This design was run with a modified .lib file in place of the original IHP SG13G2 PDK's. Gate delays, capacitances and power were changed (see the excerpt below), so these are not the results of the original IHP SG13G2. The PDK's .lef, .gds and wire RC files are unchanged.

$ cat src/rtl/ipsum_fifo.sv
// rtl/ipsum_fifo.sv - input-psum unpacking FIFO: 16/32-bit push, 16-bit registered pop
// Optional sticky error flag err_o when IPSUM_FIFO_ERR_EN is defined.
module ipsum_fifo #(
    parameter int DEPTH = 4
) (
    input  logic                       clk,
    input  logic                       rst_n,
    input  logic                       ipsum_fifo_reset_i,
    input  logic                       push_en,
    input  logic                       push_mod,
    input  logic [31:0]                push_data,
    output logic                       full,
    output logic                       room2,
    input  logic                       pop_en,
    output logic [15:0]                pop_data,
    output logic                       pop_valid,
    output logic                       empty,
`ifdef IPSUM_FIFO_ERR_EN
    output logic                       err_o,
`endif
    output logic [$clog2(DEPTH):0]     count
);
    localparam int AW = $clog2(DEPTH);
    localparam int CW = AW + 1;

    logic [15:0]   mem_q [DEPTH];
    logic [15:0]   mem_d [DEPTH];
    logic [AW-1:0] wr_ptr_q, wr_ptr_d;
    logic [AW-1:0] rd_ptr_q, rd_ptr_d;
    logic [CW-1:0] count_q, count_d;
    logic [15:0]   pop_data_q, pop_data_d;
    logic          pop_valid_q, pop_valid_d;
    logic          push16_ok, push32_ok, pop_ok;
    logic [1:0]    n_push;

    assign full  = (count_q == CW'(DEPTH));
    assign room2 = (count_q <= CW'(DEPTH - 2));
    assign empty = (count_q == '0);
    assign count = count_q;
    assign pop_data  = pop_data_q;
    assign pop_valid = pop_valid_q;

    // Acceptance looks only at the current occupancy; a same-cycle pop frees nothing.
    assign push16_ok = push_en & ~push_mod & ~full;
    assign push32_ok = push_en &  push_mod & room2;
    assign pop_ok    = pop_en & ~empty;
    assign n_push    = {push32_ok, push16_ok};

`ifdef IPSUM_FIFO_ERR_EN
    logic err_q, err_d;
    assign err_o = err_q;
`endif

    always_comb begin
        mem_d       = mem_q;
        wr_ptr_d    = wr_ptr_q;
        rd_ptr_d    = rd_ptr_q;
        pop_data_d  = pop_data_q;
        pop_valid_d = 1'b0;
        count_d     = count_q + CW'(n_push) - CW'(pop_ok);
`ifdef IPSUM_FIFO_ERR_EN
        err_d = err_q | (push_en & ~push16_ok & ~push32_ok) | (pop_en & empty);
`endif
        if (ipsum_fifo_reset_i) begin
            for (int i = 0; i < DEPTH; i++) mem_d[i] = '0;
            wr_ptr_d   = '0;
            rd_ptr_d   = '0;
            count_d    = '0;
            pop_data_d = '0;
`ifdef IPSUM_FIFO_ERR_EN
            err_d = 1'b0;
`endif
        end else begin
            if (push16_ok) begin
                mem_d[wr_ptr_q] = push_data[15:0];
                wr_ptr_d        = wr_ptr_q + AW'(1);
            end
            if (push32_ok) begin
                mem_d[wr_ptr_q]          = push_data[15:0];
                mem_d[wr_ptr_q + AW'(1)] = push_data[31:16];
                wr_ptr_d                 = wr_ptr_q + AW'(2);
            end
            if (pop_ok) begin
                pop_data_d  = mem_q[rd_ptr_q];
                rd_ptr_d    = rd_ptr_q + AW'(1);
                pop_valid_d = 1'b1;
            end
        end
    end

    always_ff @(posedge clk or negedge rst_n) begin
        if (!rst_n) begin
            for (int i = 0; i < DEPTH; i++) mem_q[i] <= '0;
            wr_ptr_q    <= '0;
            rd_ptr_q    <= '0;
            count_q     <= '0;
            pop_data_q  <= '0;
            pop_valid_q <= 1'b0;
        end else begin
            mem_q       <= mem_d;
            wr_ptr_q    <= wr_ptr_d;
            rd_ptr_q    <= rd_ptr_d;
            count_q     <= count_d;
            pop_data_q  <= pop_data_d;
            pop_valid_q <= pop_valid_d;
        end
    end

`ifdef IPSUM_FIFO_ERR_EN
    always_ff @(posedge clk or negedge rst_n) begin
        if (!rst_n) err_q <= 1'b0;
        else        err_q <= err_d;
    end
`endif

endmodule

$ cat config.mk
export PLATFORM = ihp-sg13g2
export DESIGN_NAME = ipsum_fifo
export DESIGN_NICKNAME = d
export VERILOG_FILES = /design/src/rtl/ipsum_fifo.sv
export SDC_FILE = /design/constraint.sdc
export NUM_CORES = 1
export LEC_CHECK = 0
export BUFFER_PORTS_ARGS = -buffer_cell sg13g2_buf_1
export CAP_MARGIN = 20
export CORE_UTILIZATION = 30
export CTS_CLUSTER_SIZE = 6
export DETAILED_ROUTE_END_ITERATION = 10
export LIB_FILES = /design/modified/sg13g2_stdcell_typ_1p20V_25C.lib
export PLACE_DENSITY = 0.49
export SETUP_SLACK_MARGIN = 0.2
export SLEW_MARGIN = 20
export SYNTH_ARGS = -nofsm -noshare
export SYNTH_HDL_FRONTEND = slang
export SYNTH_SLANG_ARGS = --single-unit
$ cat constraint.sdc
create_clock -name clk -period 1.8 [get_ports clk]
set_input_delay 0.18 -clock clk [delete_from_list [all_inputs] [get_ports clk]]
set_output_delay 0.18 -clock clk [all_outputs]
set_load 0.03 [all_outputs]
$ cat ihp-sg13g2_excerpts/config.mk
# From ihp-sg13g2/config.mk (excerpt)
# The design's config.mk overrides what is set with ?=.
export DONT_USE_CELLS += \
sg13g2_lgcp_1 \
sg13g2_sighold \
sg13g2_slgcp_1 \
sg13g2_dfrbp_2
export IO_PLACER_V ?= Metal2
export IO_PLACER_H ?= Metal3
export MIN_ROUTING_LAYER    ?= Metal2
export MAX_ROUTING_LAYER    ?= Metal5
$ cat ihp-sg13g2_excerpts/tech.lef
# From ihp-sg13g2/lef/sg13g2_tech.lef (excerpt)
LAYER Metal2
  TYPE ROUTING ;
  DIRECTION VERTICAL ;
  PITCH 0.48 ;
  WIDTH 0.20 ;
END Metal2
LAYER Metal3
  TYPE ROUTING ;
  DIRECTION HORIZONTAL ;
  PITCH 0.42 ;
  WIDTH 0.20 ;
END Metal3
LAYER Metal4
  TYPE ROUTING ;
  DIRECTION VERTICAL ;
  PITCH 0.48 ;
  WIDTH 0.20 ;
END Metal4
LAYER Metal5
  TYPE ROUTING ;
  DIRECTION HORIZONTAL ;
  PITCH 0.42 ;
  WIDTH 0.20 ;
END Metal5
# From ihp-sg13g2/lef/sg13g2_stdcell.lef (excerpt)
SITE CoreSite
  CLASS CORE ;
  SIZE 0.48 BY 3.78 ;
END CoreSite
$ cat ihp-sg13g2_excerpts/setRC.tcl
# From ihp-sg13g2/setRC.tcl (excerpt)
# Resistance in kohm and capacitance in pF, per um of wire. Final timing uses extracted values instead.
set_layer_rc -layer Metal2 -resistance 2.53519E-03 -capacitance 1.69121E-04
set_layer_rc -layer Metal3 -resistance 1.54329E-03 -capacitance 1.82832E-04
set_layer_rc -layer Metal4 -resistance 6.31424E-04 -capacitance 1.66454E-04
set_layer_rc -layer Metal5 -resistance 6.84051E-04 -capacitance 8.57431E-05
set_wire_rc -signal -resistance 2.07259E-03 -capacitance 1.73072E-04
set_wire_rc -clock -resistance 2.48603E-03 -capacitance 1.44812E-04
$ cat ihp-sg13g2_excerpts/modified/cells.lib
/* modified .lib: these are not the original PDK's values */
/* Excerpt of the modified library that the flow read. It holds, for a selection of cell families,
   the type with the most total area after synthesis (run 1). It also covers part of the worst setup
   path after synthesis (run 1). Delay tables are given for some arcs of that path, cut to the rows
   and columns near its slews and loads. The other tables are samples, cut to their first index
   points. Everything else is left out. */
/* /design/modified/sg13g2_stdcell_typ_1p20V_25C.lib (modified) */
library (sg13g2_stdcell_typ_1p20V_25C) {
  delay_model : table_lookup;
  capacitive_load_unit (1,pf);
  leakage_power_unit : "1pW";
  time_unit : "1ns";
  voltage_unit : "1V";
  nom_voltage : 1.2;
  power_lut_template (POWER_7x7ds1) {
    variable_1 : input_transition_time;
    variable_2 : total_output_net_capacitance;
  }
  lu_table_template (TIMING_DELAY_7x7ds1) {
    variable_1 : input_net_transition;
    variable_2 : total_output_net_capacitance;
  }
  power_lut_template (passive_POWER_7x1ds1) {
    variable_1 : input_transition_time;
  }
  cell (sg13g2_a21oi_1) {
    area : 9.072;
    cell_leakage_power : 127.069;
    pin (Y) {
      direction : "output";
      function : "!((A1*A2)+B1)";
      timing () {
        related_pin : "A2";
        timing_sense : negative_unate;
        timing_type : combinational;
        cell_rise (TIMING_DELAY_7x7ds1) {
          index_1 ("0.0186, 0.0966");
          index_2 ("0.001, 0.0234");
          values ( \
            "0.0335168, 0.113735", \
            "0.0507059, 0.133979" \
          );
        }
      }
    }
    pin (A1) {
      direction : "input";
      capacitance : 0.00241114;
    }
    pin (A2) {
      direction : "input";
      capacitance : 0.00243959;
    }
    pin (B1) {
      direction : "input";
      capacitance : 0.00230263;
    }
  }
  cell (sg13g2_buf_1) {
    area : 7.2576;
    cell_leakage_power : 150.031;
    pin (X) {
      direction : "output";
      function : "A";
    }
    pin (A) {
      direction : "input";
      capacitance : 0.00212759;
    }
  }
  cell (sg13g2_buf_4) {
    area : 14.5152;
    pin (X) {
      direction : "output";
      function : "A";
      timing () {
        related_pin : "A";
        timing_sense : positive_unate;
        timing_type : combinational;
        cell_rise (TIMING_DELAY_7x7ds1) {
          index_1 ("0.0186, 0.0966, 0.174");
          index_2 ("0.001, 0.0936, 0.156");
          values ( \
            "0.0595247, 0.123036, 0.160015", \
            "0.0945521, 0.159057, 0.195843", \
            "0.119338, 0.185921, 0.222565" \
          );
        }
      }
    }
    pin (A) {
      direction : "input";
      capacitance : 0.00348002;
    }
  }
  cell (sg13g2_dfrbpq_1) {
    area : 48.9888;
    cell_leakage_power : 678.986;
    pin (Q) {
      direction : "output";
      function : "IQ";
      timing () {
        related_pin : "CLK";
        timing_sense : non_unate;
        timing_type : rising_edge;
        cell_fall (TIMING_DELAY_7x7ds1) {
          index_1 ("0.0186, 0.0966");
          index_2 ("0.001, 0.0234, 0.039, 0.0648");
          values ( \
            "0.141942, 0.192389, 0.224233, 0.27679", \
            "0.176542, 0.227105, 0.259075, 0.311605" \
          );
        }
      }
    }
    pin (CLK) {
      direction : "input";
      capacitance : 0.00301895;
      internal_power () {
        rise_power (passive_POWER_7x1ds1) {
          index_1 ("0.0186, 0.0966, 0.174");
          values ( \
            "0.0164597, 0.0158841, 0.0159235" \
          );
        }
      }
    }
    pin (D) {
      direction : "input";
      capacitance : 0.00154739;
    }
    pin (RESET_B) {
      direction : "input";
      capacitance : 0.00554446;
    }
    ff (IQ,IQN) {
      clear : "RESET_B'";
      clocked_on : "CLK";
      next_state : "D";
    }
  }
  cell (sg13g2_inv_1) {
    area : 5.4432;
    cell_leakage_power : 42.8422;
    pin (Y) {
      direction : "output";
      function : "!(A)";
      timing () {
        related_pin : "A";
        timing_sense : negative_unate;
        timing_type : combinational;
        cell_rise (TIMING_DELAY_7x7ds1) {
          index_1 ("0.0186, 0.0966, 0.174");
          index_2 ("0.001, 0.0234");
          values ( \
            "0.0162461, 0.0670686", \
            "0.0314684, 0.100629", \
            "0.0390728, 0.127214" \
          );
        }
      }
    }
    pin (A) {
      direction : "input";
      capacitance : 0.00278143;
    }
  }
  cell (sg13g2_mux2_1) {
    area : 18.144;
    cell_leakage_power : 169.974;
    pin (X) {
      direction : "output";
      function : "(!S*A0)+(S*A1)";
      timing () {
        related_pin : "A0";
        timing_sense : positive_unate;
        timing_type : combinational;
        cell_rise (TIMING_DELAY_7x7ds1) {
          index_1 ("0.0186, 0.0966, 0.174");
          index_2 ("0.001, 0.0234");
          values ( \
            "0.0474351, 0.0898365", \
            "0.068758, 0.111359", \
            "0.083268, 0.126405" \
          );
        }
      }
      internal_power () {
        related_pin : "S";
        rise_power (POWER_7x7ds1) {
          index_1 ("0.0186, 0.0966");
          index_2 ("0.001, 0.0234");
          values ( \
            "0.0143413, 0.0149426", \
            "0.014197, 0.0147678" \
          );
        }
      }
    }
    pin (A0) {
      direction : "input";
      capacitance : 0.00272494;
    }
    pin (A1) {
      direction : "input";
      capacitance : 0.00282692;
    }
    pin (S) {
      direction : "input";
      capacitance : 0.0049493;
    }
  }
  cell (sg13g2_nand2_1) {
    area : 7.2576;
    pin (Y) {
      direction : "output";
      function : "!(A*B)";
      timing () {
        related_pin : "B";
        timing_sense : negative_unate;
        timing_type : combinational;
        cell_fall (TIMING_DELAY_7x7ds1) {
          index_1 ("0.0186, 0.0966, 0.174");
          index_2 ("0.001, 0.0234");
          values ( \
            "0.0389176, 0.142274", \
            "0.0662608, 0.183217", \
            "0.082108, 0.217958" \
          );
        }
      }
    }
    pin (A) {
      direction : "input";
      capacitance : 0.00236646;
    }
    pin (B) {
      direction : "input";
      capacitance : 0.00244206;
    }
  }
  cell (sg13g2_nand2b_1) {
    area : 9.072;
    cell_leakage_power : 160.772;
    pin (Y) {
      direction : "output";
      function : "!(!A_N*B)";
    }
    pin (A_N) {
      direction : "input";
      capacitance : 0.00183859;
    }
    pin (B) {
      direction : "input";
      capacitance : 0.0024808;
    }
  }
  cell (sg13g2_nor2_1) {
    area : 7.2576;
    cell_leakage_power : 108.63;
    pin (Y) {
      direction : "output";
      function : "!(A+B)";
    }
    pin (A) {
      direction : "input";
      capacitance : 0.00270621;
    }
    pin (B) {
      direction : "input";
      capacitance : 0.00259796;
    }
  }
  cell (sg13g2_nor3_1) {
    area : 9.072;
    pin (Y) {
      direction : "output";
      function : "!(A+B+C)";
      timing () {
        related_pin : "A";
        timing_sense : negative_unate;
        timing_type : combinational;
        cell_rise (TIMING_DELAY_7x7ds1) {
          index_1 ("0.0186, 0.0966, 0.174");
          index_2 ("0.0234, 0.039");
          values ( \
            "0.217726, 0.325592", \
            "0.239357, 0.347562", \
            "0.2565, 0.364873" \
          );
        }
      }
    }
    pin (A) {
      direction : "input";
      capacitance : 0.00267977;
    }
    pin (B) {
      direction : "input";
      capacitance : 0.00268981;
    }
    pin (C) {
      direction : "input";
      capacitance : 0.0025799;
    }
  }
  cell (sg13g2_o21ai_1) {
    area : 9.072;
    cell_leakage_power : 184.894;
    pin (Y) {
      direction : "output";
      function : "!((A1+A2)*B1)";
      timing () {
        related_pin : "A1";
        timing_sense : negative_unate;
        timing_type : combinational;
        cell_rise (TIMING_DELAY_7x7ds1) {
          index_1 ("0.0186, 0.0966");
          index_2 ("0.001, 0.0234");
          values ( \
            "0.0534732, 0.178902", \
            "0.0762786, 0.204826" \
          );
        }
      }
      internal_power () {
        related_pin : "B1";
        rise_power (POWER_7x7ds1) {
          index_1 ("0.0186, 0.0966, 0.174");
          index_2 ("0.001, 0.0234, 0.039");
          values ( \
            "0.00215767, 0.00281199, 0.00280227", \
            "0.00196227, 0.00251127, 0.00256092", \
            "0.00215119, 0.00232698, 0.0025007" \
          );
        }
      }
    }
    pin (A1) {
      direction : "input";
      capacitance : 0.00350641;
    }
    pin (A2) {
      direction : "input";
      capacitance : 0.00347422;
    }
    pin (B1) {
      direction : "input";
      capacitance : 0.00333802;
    }
  }
  cell (sg13g2_xnor2_1) {
    area : 14.5152;
    cell_leakage_power : 149.971;
    pin (Y) {
      direction : "output";
      function : "!(A^B)";
      timing () {
        related_pin : "A";
        timing_sense : non_unate;
        timing_type : combinational;
        cell_rise (TIMING_DELAY_7x7ds1) {
          index_1 ("0.0186, 0.0966");
          index_2 ("0.001, 0.0234");
          values ( \
            "0.0391652, 0.134219", \
            "0.0589952, 0.15738" \
          );
        }
      }
    }
    pin (A) {
      direction : "input";
      capacitance : 0.00477852;
    }
    pin (B) {
      direction : "input";
      capacitance : 0.00432506;
    }
  }
}
Results with the modified .lib:
# Use of the excerpt's cells after synthesis (run 1)
[synth_cell_usage]
columns = ["cell", "n", "area_um2"]
rows = [
  ["dfrbpq_1", 88, 4311.0],
  ["o21ai_1", 166, 1506.0],
  ["mux2_1", 80, 1451.5],
  ["a21oi_1", 117, 1061.4],
  ["buf_1", 57, 413.7],
  ["nand2b_1", 34, 308.4],
  ["nor2_1", 41, 297.6],
  ["nand2_1", 37, 268.5],
  ["buf_4", 8, 116.1],
  ["xnor2_1", 4, 58.1],
  ["inv_1", 6, 32.7],
  ["nor3_1", 2, 18.1],
  ["types not in the excerpt (15)", 133, 2043.0],
  ["all cells", 773, 11886.1],
]

# Cell delays on the worst setup path before layout (run 1)
# Ideal clock, no wire load.
[synth_path_start]
kind = "register -> register"
launch_clock_arrival_ns = 0.0000
[synth_path_arcs]
columns = ["cell", "arc", "edge_in_out", "input_transition_ns", "load_cap_pF", "cell_delay_ns"]
rows = [
  ["dfrbpq_1", "CLK -> Q", "rise -> fall", 0.0000, 0.0357, 0.2091],
  ["buf_4", "A -> X", "fall -> fall", 0.1059, 0.0264, 0.1015],
  ["nor3_1", "A -> Y", "fall -> rise", 0.0315, 0.0345, 0.2983],
  ["nand2b_1", "A_N -> Y", "rise -> rise", 0.3615, 0.0025, 0.1608],
  ["buf_2", "A -> X", "rise -> rise", 0.0400, 0.0215, 0.0822],
  ["buf_4", "A -> X", "rise -> rise", 0.0466, 0.0254, 0.0889],
  ["nand2_1", "B -> Y", "rise -> fall", 0.0363, 0.0024, 0.0518],
  ["a21oi_1", "A2 -> Y", "fall -> rise", 0.0516, 0.0015, 0.0427],
]
[synth_capture]
arrival_ns = 1.0354
required_time_ns = 1.6907
setup_slack_ns = 0.6552

Results with the modified .lib:
==> reports/metrics.cfg, run 1 <==
[routing]
routed_wl_um = 28600
routedWlPerCell_um = 32.3
metal4_length_um = 395
antenna_violating_nets_post_route = 0
wl_metal2_um = 14100
dr.first_iter.drc_count = 299
route.vias.total = 5917
vias_per_cell = 6.69
drtPass1Iterations = 4
drc = 0
wl_metal3_um = 14100

[sta]
hold_viol = 0
fin_skew_ns = 0.00531
post-route-period-util = 0.763
setup_tns_ns = 0
drv_fanout = 1
max_clock_freq_ghz = 0.728
setup_viol = 0
finalCriticalPeriod_ns = 1.37
setup_slack_ns = 0.426
rsz0062_at_grt = no
maxSlewViolCount = 0
tightest_slew_ns = 0.485
slew_headroom = 0.807

[pwr]
clkPwrFrac = 0.376
power_density_nw_per_um2 = 707
combPwrFrac = 0.157
intPower_mw = 8.02
swShare = 0.144
leakagePower_nw = 1210
ir_worst_vdd_mv = 13.6
switchingPower_mw = 1.35
pwr-share-seq = 0.467

[grt]
grt_max_degree = 17
first_global_vias = 6095
antenna_found_initial = 0
grt_pass1_wl_um = 43500
grt_overflow_total = 0
grt_use_total = 0.0694

[hold_path]
min_path_cells = 2
min-delay-start = ipsum_fifo_reset_i
holdPathEnd = pop_data[5]
hp-class = in -> reg

[critical_path]
crit_path_end_kind = register
ff2ff_setup_slack_ns = 0.43
cp_data_required_time_ns = 1.93
rr_endpoint = mem_q[18]
critPathLaunchType = register
timing.rr.start = wr_ptr_q[1]
cp_max_fo = 8
critPathKind = reg -> reg
cp_data_arrival_time_ns = 1.51
reg2regPathDepth = 9

[floorplanning]
core_um2 = 39100
rows = 52
initial_core_util = 0.304
io_pins = 61
dieWidth_um = 234
die_y_um = 234
dieArea_um2 = 54800
num_tap_cells = 0

[synth]
syn_avg_cell_area_um2 = 15.4
synth-main-ff-cell = dfrbpq_1
syn_area_um2 = 11900
yosysTopAreaCell = dfrbpq_1
ys_seq_area_frac = 0.363
synth_top_area_frac = 0.363
ys_types = 27
ys_top_cells_by_area = dfrbpq_1 36%, o21ai_1 13%, mux2_1 12%
ys_ff_latch = 88
yosysWarningCount = 1
yosysMostFrequentCell = o21ai_1
synthTopCellsByCount = 166 x o21ai_1, 117 x a21oi_1, 88 x dfrbpq_1, 80 x mux2_1, 67 x a21o_1
netlist_instances = 773
synth_nets = 811

[final_layout]
finalInstanceArea_um2 = 13300
nets = 917
multiInputGateArea_um2 = 6640
finalNonFillerCells = 885
final_layout_size_suffix_gt1_frac = 0.0576
postLayoutCoreUtil = 0.339
area_delta_synth_final_pct = 11.5
seqCellArea_um2 = 4310
diodes = 0
final.fill_count = 2602

[placement]
hpwl_um = 21900
port_buffers = 60
dp.cells = 860
pre_cts_slack_ns = 0.426
placed_area_um2 = 12400
place_congestion = 0.458

[clocking]
cts_inserted_buffers = 17
root_buffer = buf_8
cts_tree = done
htree_levels = 4
cts.sinks = 88
clk-insertion-delay-late_ns = 0.24
postCtsSetupRepairBufs = 0
max-clock-path-buffers = 2
clk_pin_slew_worst_paths_ns = 0.02

[outcome]
outcome = finished, violations left
violations = max-fanout violations

[flow_run]
max_cap_violations = 0

## worst max path at each step
| stage | from | endpoint | slack [ns] | cells past startpoint |
|---|---|---|---|---|
| 2_1_floorplan | count[2] | pop_data[10] | 0.66 | 7 |
| 3_3_place_gp | wr_ptr_q[0] | mem_q[14] | 0.43 | 7 |
| 3_5_place_dp | push_mod | mem_q[52] | 0.43 | 7 |
| 4_1_cts | count[0] | full | 0.27 | 6 |
| 5_1_grt | wr_ptr_q[0] | mem_q[0] | 0.28 | 7 |
| 6_report | wr_ptr_q[1] | mem_q[18] | 0.43 | 9 |
## per-layer routing
layer | vias up | GRT usage | part of all wire
Metal5 | - | 0 | 0.00014
Metal4 | 2 | 0 | 0.014
Metal3 | 81 | 0.122 | 0.49
Metal2 | 2784 | 0.159 | 0.49
Metal1 | 3050 | - | -
## stage by stage
step / total power [mW] / hold slack, ns
4_1_cts: 9.41 / 0.0239
5_1_grt: 9.63 / 0.0299
6_report: 9.37 / 0.0580
3_5_place_dp: 5.87 / 0.250
3_3_place_gp: 5.87 / 0.246
2_1_floorplan: 5.54 / 0.266
## area by class of cell
class                      instances  share of cell area
multi-input combinational        580               0.501
clock buffer                      25              0.0653
inverter                           7             0.00301
sequential                        88               0.325
timing repair buffer             185               0.106
## power groups by stage
stage | sequential (mW) | combinational (mW) | clock, mW
6_report | 4.37 | 1.47 | 3.53
5_1_grt | 4.39 | 1.59 | 3.65
4_1_cts | 4.37 | 1.47 | 3.57
3_5_place_dp | 4.40 | 1.46 | 0
3_3_place_gp | 4.40 | 1.46 | 0
2_1_floorplan | 4.37 | 1.17 | 0
## cell usage in the layout, fill, tap and decap left out, types with 2 or more instances in the layout
cell        n
mux2_1     80
o21ai_1   166
nor3_1      2
buf_1     170
buf_2      11
dfrbpq_1   88
inv_1       6
a21oi_1   117
buf_8       2
nand2_1    36
mux4_1     16
a21o_1     67
nor3_2      4
buf_16     16
xnor2_1     4
nand2b_1   34
nor2_1     41
nand2_2     5
buf_4      11
## worst max-delay path: stages, from the launching register on
cell and delay, ns:
dfrbpq_1 0.30, buf_1 0.23, buf_1 0.17, buf_1 0.15
buf_1 0.15, mux2_1 0.12, nor2_1 0.04, a21oi_1 0.02
o21ai_1 0.07, a21oi_1 0.02
## sequential cells by signal, indices dropped and copies added, names as in the netlist
name / flops
mem_q: 64
pop_data: 16
count: 3
rd_ptr_q: 2
wr_ptr_q: 2
pop_valid: 1
## kinds of logic (layout without fill, tap and decap cells)
logic type / after synthesis / in the layout / synth area share
AOI/OAI and AO/OA: 352 / 352 / 0.290
xor gates and xnor gates: 5 / 5 / 0.00611
buffers and inverters: 105 / 217 / 0.0792
DFF: 88 / 88 / 0.363
muxes: 96 / 96 / 0.173
and+or+nand+nor: 127 / 127 / 0.0888
## repair_timing
| action | 4_1_cts | 5_1_grt |
|---|---|---|
| setup endpoints to repair | 0 | 1 |
| hold buffers | 0 | 0 |
| resized for setup | 0 | 1 |
No activity file was read; power rests on OpenSTA's default activity.
==> run 2, diff against run 1 <==
ABC_AREA = 1   (was not set)
PLACE_DENSITY = 0.51   (was 0.49)
clock period = 1.21 ns   (was 1.8 ns; I/O delays follow)
Results with the modified .lib:
==> reports/metrics.cfg, run 2 <==
[critical_path]
timing.rr.start = wr_ptr_q[1]
cp_data_required_time_ns = 1.35  ; -0.58 ns
crit_path_end_kind = register
rr_endpoint = mem_q[24]
cp_max_fo = 8  ; unchanged
critPathLaunchType = register
ff2ff_setup_slack_ns = 0.26  ; -0.16 ns
reg2regPathDepth = 9  ; unchanged
critPathKind = reg -> reg
cp_data_arrival_time_ns = 1.09  ; -0.42 ns

[floorplanning]
initial_core_util = 0.308  ; +0.00322
dieArea_um2 = 50300  ; -8.2%
rows = 49  ; -5.8%
io_pins = 61  ; unchanged
num_tap_cells = 0  ; unchanged
die_y_um = 224  ; -4.2%
core_um2 = 34900  ; -11%
dieWidth_um = 224  ; -4.2%

[outcome]
violations = max-fanout violations
outcome = finished, violations left

[hold_path]
hp-class = in -> reg
holdPathEnd = count[0]
min-delay-start = ipsum_fifo_reset_i
min_path_cells = 2  ; unchanged

[routing]
routedWlPerCell_um = 28.6  ; -11%
antenna_violating_nets_post_route = 0  ; unchanged
vias_per_cell = 6.46  ; -3.4%
dr.first_iter.drc_count = 206  ; -31%
drc = 0  ; unchanged
routed_wl_um = 27100  ; -5.2%
drtPass1Iterations = 4  ; unchanged
route.vias.total = 6115  ; +3.3%

[pwr]
power_density_nw_per_um2 = 1320  ; +86%
leakagePower_nw = 1070  ; -12%
ir_worst_vdd_mv = 19.2  ; +41%

[clocking]
max-clock-path-buffers = 2  ; unchanged
cts_tree = done
htree_levels = 4  ; unchanged
cts_inserted_buffers = 17  ; unchanged
root_buffer = buf_8
clk_pin_slew_worst_paths_ns = 0.02  ; about the same
cts.sinks = 88  ; unchanged
clk-insertion-delay-late_ns = 0.25  ; about the same

[synth]
yosysWarningCount = 1  ; unchanged
syn_avg_cell_area_um2 = 13.6  ; -12%
netlist_instances = 790  ; +2.2%
ys_ff_latch = 88  ; unchanged
synth-main-ff-cell = dfrbpq_1
yosysMostFrequentCell = a21oi_1
ys_seq_area_frac = 0.401  ; +0.0386
ys_top_cells_by_area = dfrbpq_1 40%, a21oi_1 25%, o21ai_1 11%
yosysTopAreaCell = dfrbpq_1
synth_top_area_frac = 0.401  ; +0.0386
syn_area_um2 = 10700  ; -9.6%
synthTopCellsByCount = 297 x a21oi_1, 130 x o21ai_1, 88 x dfrbpq_1, 61 x nor2b_1, 37 x buf_2
synth_nets = 828  ; +2.1%
ys_types = 22  ; -19%

[sta]
finalCriticalPeriod_ns = 0.948  ; -0.426 ns
slew_headroom = 0.900  ; +0.0932
fin_skew_ns = 0.0172  ; +0.0119 ns
rsz0062_at_grt = yes
max_clock_freq_ghz = 1.05  ; +45%
maxSlewViolCount = 0  ; unchanged
hold_viol = 0  ; unchanged
setup_viol = 0  ; unchanged
tightest_slew_ns = 0.251  ; -0.234 ns
post-route-period-util = 0.783  ; +0.0202
setup_tns_ns = 0  ; unchanged
drv_fanout = 1  ; unchanged

[placement]
port_buffers = 60  ; unchanged
dp.cells = 911  ; +5.9%
placed_area_um2 = 11400  ; -7.7%
place_congestion = 0.491  ; +7.1%
hpwl_um = 20700  ; -5.5%

[grt]
antenna_found_initial = 0  ; unchanged
grt_max_degree = 17  ; unchanged
grt_overflow_total = 0  ; unchanged
grt_use_total = 0.0719  ; +0.00249
grt_pass1_wl_um = 41800  ; -4.0%
first_global_vias = 6123  ; +0.46%

[final_layout]
finalInstanceArea_um2 = 12400  ; -6.4%
final_common_cell = a21oi_1
diodes = 0  ; unchanged
nets = 979  ; +6.8%
final_layout_size_suffix_gt1_frac = 0.0876  ; +0.0300
area_delta_synth_final_pct = 15.5
postLayoutCoreUtil = 0.355  ; +0.0159
largest_reg_flops = 64  ; unchanged
regMostFlops = mem_q
layout_common_cells = 297 x a21oi_1, 170 x buf_1, 130 x o21ai_1, 86 x dfrbpq_1, 61 x nor2b_1
finalNonFillerCells = 947  ; +7.0%

[flow_run]
max_cap_violations = 0  ; unchanged

## run 2: worst max-delay path: stages, from the launching register on
cell and delay [ns]:
dfrbpq_1 0.20, inv_1 0.06, nor2_2 0.11, buf_2 0.11
buf_1 0.14, nor2b_1 0.04, a21oi_1 0.05, a21oi_1 0.04
o21ai_1 0.04, a21oi_1 0.05
## run 2: through the flow
| step | setup WS (ns) | total power [mW] | hold WS (ns) |
|---|---|---|---|
| 2_1_floorplan | 0.357 | 10.0 | 0.210 |
| 3_3_place_gp | 0.241 | 11.0 | 0.244 |
| 3_5_place_dp | 0.233 | 11.0 | 0.245 |
| 4_1_cts | 0.224 | 16.3 | 0.0406 |
| 5_1_grt | 0.170 | 17.0 | 0.0537 |
| 6_report | 0.262 | 16.4 | 0.0575 |
## run 2: area by class of cell
| type | instances | area [um2] |
|---|---|---|
| Clock buffer | 25 | 865 |
| Fill cell | 2374 | 22500 |
| Timing Repair Buffer | 207 | 1640 |
| Inverter | 36 | 209 |
| Sequential cell | 88 | 4310 |
| Multi-Input combinational cell | 591 | 5380 |
## run 2: power by group
| part | internal, mW | switching, mW | total [mW] |
|---|---|---|---|
| logic | 1.84 | 1.93 | 3.78 |
| clock network | 4.28 | 0.994 | 5.27 |
| registers | 7.03 | 0.273 | 7.30 |
## run 2: cells by family (layout without fill, tap and decap cells)
family | after synthesis | count (layout) | synth area share
buf+inv | 111 | 268 | 0.0980
xor+xnor | 2 | 2 | 0.00270
compound gates | 461 | 461 | 0.396
simple gates | 128 | 128 | 0.103
flops | 88 | 88 | 0.401
## run 2: what timing repair did
item	CTS	global route
setup buffers	0	11
resized for setup	0	7
hold buffers	0	0
setup endpoints to repair	0	31
## run 2: worst max-delay path by stage
| stage | depth (start not counted) | slack [ns] | startpoint | endpoint |
|---|---|---|---|---|
| 2_1_floorplan | 9 | 0.36 | count[1] | mem_q[44] |
| 3_5_place_dp | 8 | 0.23 | wr_ptr_q[1] | mem_q[9] |
| 4_1_cts | 8 | 0.22 | wr_ptr_q[1] | mem_q[9] |
| 5_1_grt | 8 | 0.17 | wr_ptr_q[1] | mem_q[10] |
| 6_report | 9 | 0.26 | wr_ptr_q[1] | mem_q[24] |
| 3_3_place_gp | 8 | 0.24 | wr_ptr_q[1] | mem_q[9] |
## run 2: layer usage
metal | wire length (um) | GRT usage | part of all wire | vias to the layer above
Metal2 | 13400 | 0.168 | 0.49 | 2806
Metal5 | 24 | 0 | 0.00089 | -
Metal4 | 693 | 0 | 0.026 | 2
Metal1 | - | - | - | 3184
Metal3 | 13000 | 0.124 | 0.48 | 123
==> run 3, diff against run 2 <==
PLACE_DENSITY = 0.49   (was 0.51)
clock period = 0.95 ns   (was 1.21 ns; I/O delays follow)
Results with the modified .lib:
==> reports/metrics.cfg, run 3 (synthesis results as in run 2) <==
[sta]
setup_slack_ns = 0.117  ; -0.145 ns
setup_tns_ns = 0  ; unchanged
rsz0062_at_grt = yes
slew_headroom = 0.917  ; +0.0176
tightest_slew_ns = 0.207  ; -0.0440 ns
fin_skew_ns = 0.0110  ; -0.00626 ns
max_clock_freq_ghz = 1.20  ; +14%
setup_viol = 0  ; unchanged
hold_viol = 0  ; unchanged
drv_fanout = 1  ; unchanged
post-route-period-util = 0.877  ; +0.0939
maxSlewViolCount = 0  ; unchanged
finalCriticalPeriod_ns = 0.833  ; -0.115 ns

[final_layout]
regMostFlops = mem_q
final_common_cell = a21oi_1
layout_common_cells = 195 x a21oi_1, 130 x o21ai_1, 129 x buf_1, 104 x a21oi_2, 82 x dfrbpq_1
diodes = 0  ; unchanged
final_layout_size_suffix_gt1_frac = 0.306  ; +0.219
nets = 1024  ; +4.6%
finalNonFillerCells = 999  ; +5.5%
finalInstanceArea_um2 = 15000  ; +21%
area_delta_synth_final_pct = 39.7
largest_reg_flops = 64  ; unchanged
postLayoutCoreUtil = 0.430  ; +0.0745

[grt]
grt.metal4_usage = 0.000868  ; +0.000868
first_global_vias = 6184  ; +1.0%
gr-usage-metal2 = 0.178  ; +0.00972
grt_overflow_total = 0  ; unchanged
grt_pass1_wl_um = 43400  ; +3.8%
antenna_found_initial = 0  ; unchanged
grt_max_degree = 17  ; unchanged
grt_use_total = 0.0744  ; +0.00253
grt.busiest_layer = Metal2
grtUsagemetal3 = 0.125  ; +0.000740

[floorplanning]
core_um2 = 34900  ; unchanged
die_y_um = 224  ; unchanged
initial_core_util = 0.308  ; unchanged
dieWidth_um = 224  ; unchanged
dieArea_um2 = 50300  ; unchanged
rows = 49  ; unchanged
io_pins = 61  ; unchanged
num_tap_cells = 0  ; unchanged

[pwr]
power_density_nw_per_um2 = 1600  ; +21%
leakagePower_nw = 1060  ; -1.1%
ir_worst_vdd_mv = 26.6  ; +39%

[placement]
place_congestion = 0.504  ; +2.8%
pre_cts_slack_ns = 0.0317  ; -0.201 ns
port_buffers = 60  ; unchanged
dp.cells = 931  ; +2.2%
hpwl_um = 21400  ; +3.4%
placed_area_um2 = 11900  ; +4.5%

[hold_path]
min_path_cells = 2  ; unchanged
hp-class = in -> reg

[critical_path]
cp_data_required_time_ns = 1.08  ; -0.27 ns
cpPeakStageDelay_ns = 0.20  ; about the same
crit_path_cell_trace = nor2_2 > buf_8 > buf_8 > buf_4 > nor2b_1 > a21oi_1 > a21oi_2 > o21ai_1 > a21oi_1
cp_data_arrival_time_ns = 0.97  ; -0.12 ns
cp_max_fo = 8  ; unchanged
critPathKind = reg -> reg
crit_family = buffers and inverters
critPathLaunchType = register
slowest_stage = dfrbpq_2
path_depth = 9  ; unchanged
reg2regPathDepth = 9  ; unchanged
crit_path_end_kind = register
crit_buf_inv = 3  ; unchanged

[routing]
metal4_length_um = 814  ; +17%
vias_per_cell = 6.37  ; -1.3%
drtPass1Iterations = 4  ; unchanged
drc = 0  ; unchanged
routedWlPerCell_um = 29.4  ; +2.9%
wl_metal3_um = 13500  ; +4.3%
antenna_violating_nets_post_route = 0  ; unchanged
dr.first_iter.drc_count = 310  ; +50%
route.vias.total = 6367  ; +4.1%
routed_wl_um = 29400  ; +8.5%
wl_metal2_um = 15000  ; +12%

[clocking]
cts.sinks = 88  ; unchanged
max-clock-path-buffers = 2  ; unchanged
cts_tree = done
root_buffer = buf_8
clk-insertion-delay-late_ns = 0.24  ; about the same
clk_pin_slew_worst_paths_ns = 0.02  ; about the same
htree_levels = 4  ; unchanged
ctsHoldBuffers = 0  ; unchanged
cts_inserted_buffers = 17  ; unchanged

[outcome]
outcome = finished, violations left
violations = max-fanout violations

[flow_run]
max_cap_violations = 0  ; unchanged

==> run 3: cell types whose count changed in the layout (fill, tap and decap cells not counted), sizes merged <==
cell,previous run,this run
buf,232,284
==> run 3: routing by layer <==
layer / vias to the layer above / share of wire
Metal1: 3287 / -
Metal2: 2955 / 0.51
Metal3: 122 / 0.46
Metal4: 3 / 0.028
Metal5: - / 0.0012
==> run 3: worst paths after layout <==
check                              startpoint          end  slack, ns
hold reg to reg                   pop_data[8]  pop_data[8]       0.25
max in group asynchronous               rst_n     count[2]       0.53
min in group asynchronous               rst_n    mem_q[20]       0.25
setup reg to reg                  wr_ptr_q[0]    mem_q[53]       0.12
setup / recovery                  wr_ptr_q[0]    mem_q[53]       0.12
hold / removal             ipsum_fifo_reset_i    mem_q[55]       0.07
==> run 3: timing repair <==
action | CTS | global route
setup endpoints to repair | 84 | 91
gates resized for setup | 74 | 197
endpoints found under the hold margin | 0 | 0
setup buffers | 24 | 12
pin swaps | 23 | 36
==> run 3: area by class of cell <==
cell class,count,area [um2]
Sequential cell,88,4320
Clock buffer,32,916
Multi-Input combinational cell,591,6020
Timing Repair Buffer,252,3510
Fill cell,2165,19900
Inverter,36,238
==> run 3: report_power, final <==
group          internal, mW  switching [mW]  total, mW
combinational          4.76            3.02       7.78
clock                  5.61            1.29       6.90
sequential             8.96           0.345       9.31
==> run 3: metrics by stage <==
stage	hold slack (ns)	power [mW]
after floorplan	0.184	12.8
after global placement	0.241	14.5
after detailed placement	0.246	14.5
after CTS	0.0417	22.4
after global routing	0.0431	24.8
final	0.0730	24.0
==> run 3: worst register-to-register path, stage by stage, from the launching register on <==
cell and delay, ns:
dfrbpq_2 0.20, nor2_2 0.08, buf_8 0.08, buf_8 0.05, buf_4 0.09, nor2b_1 0.03
a21oi_1 0.07, a21oi_2 0.05, o21ai_1 0.04, a21oi_1 0.04
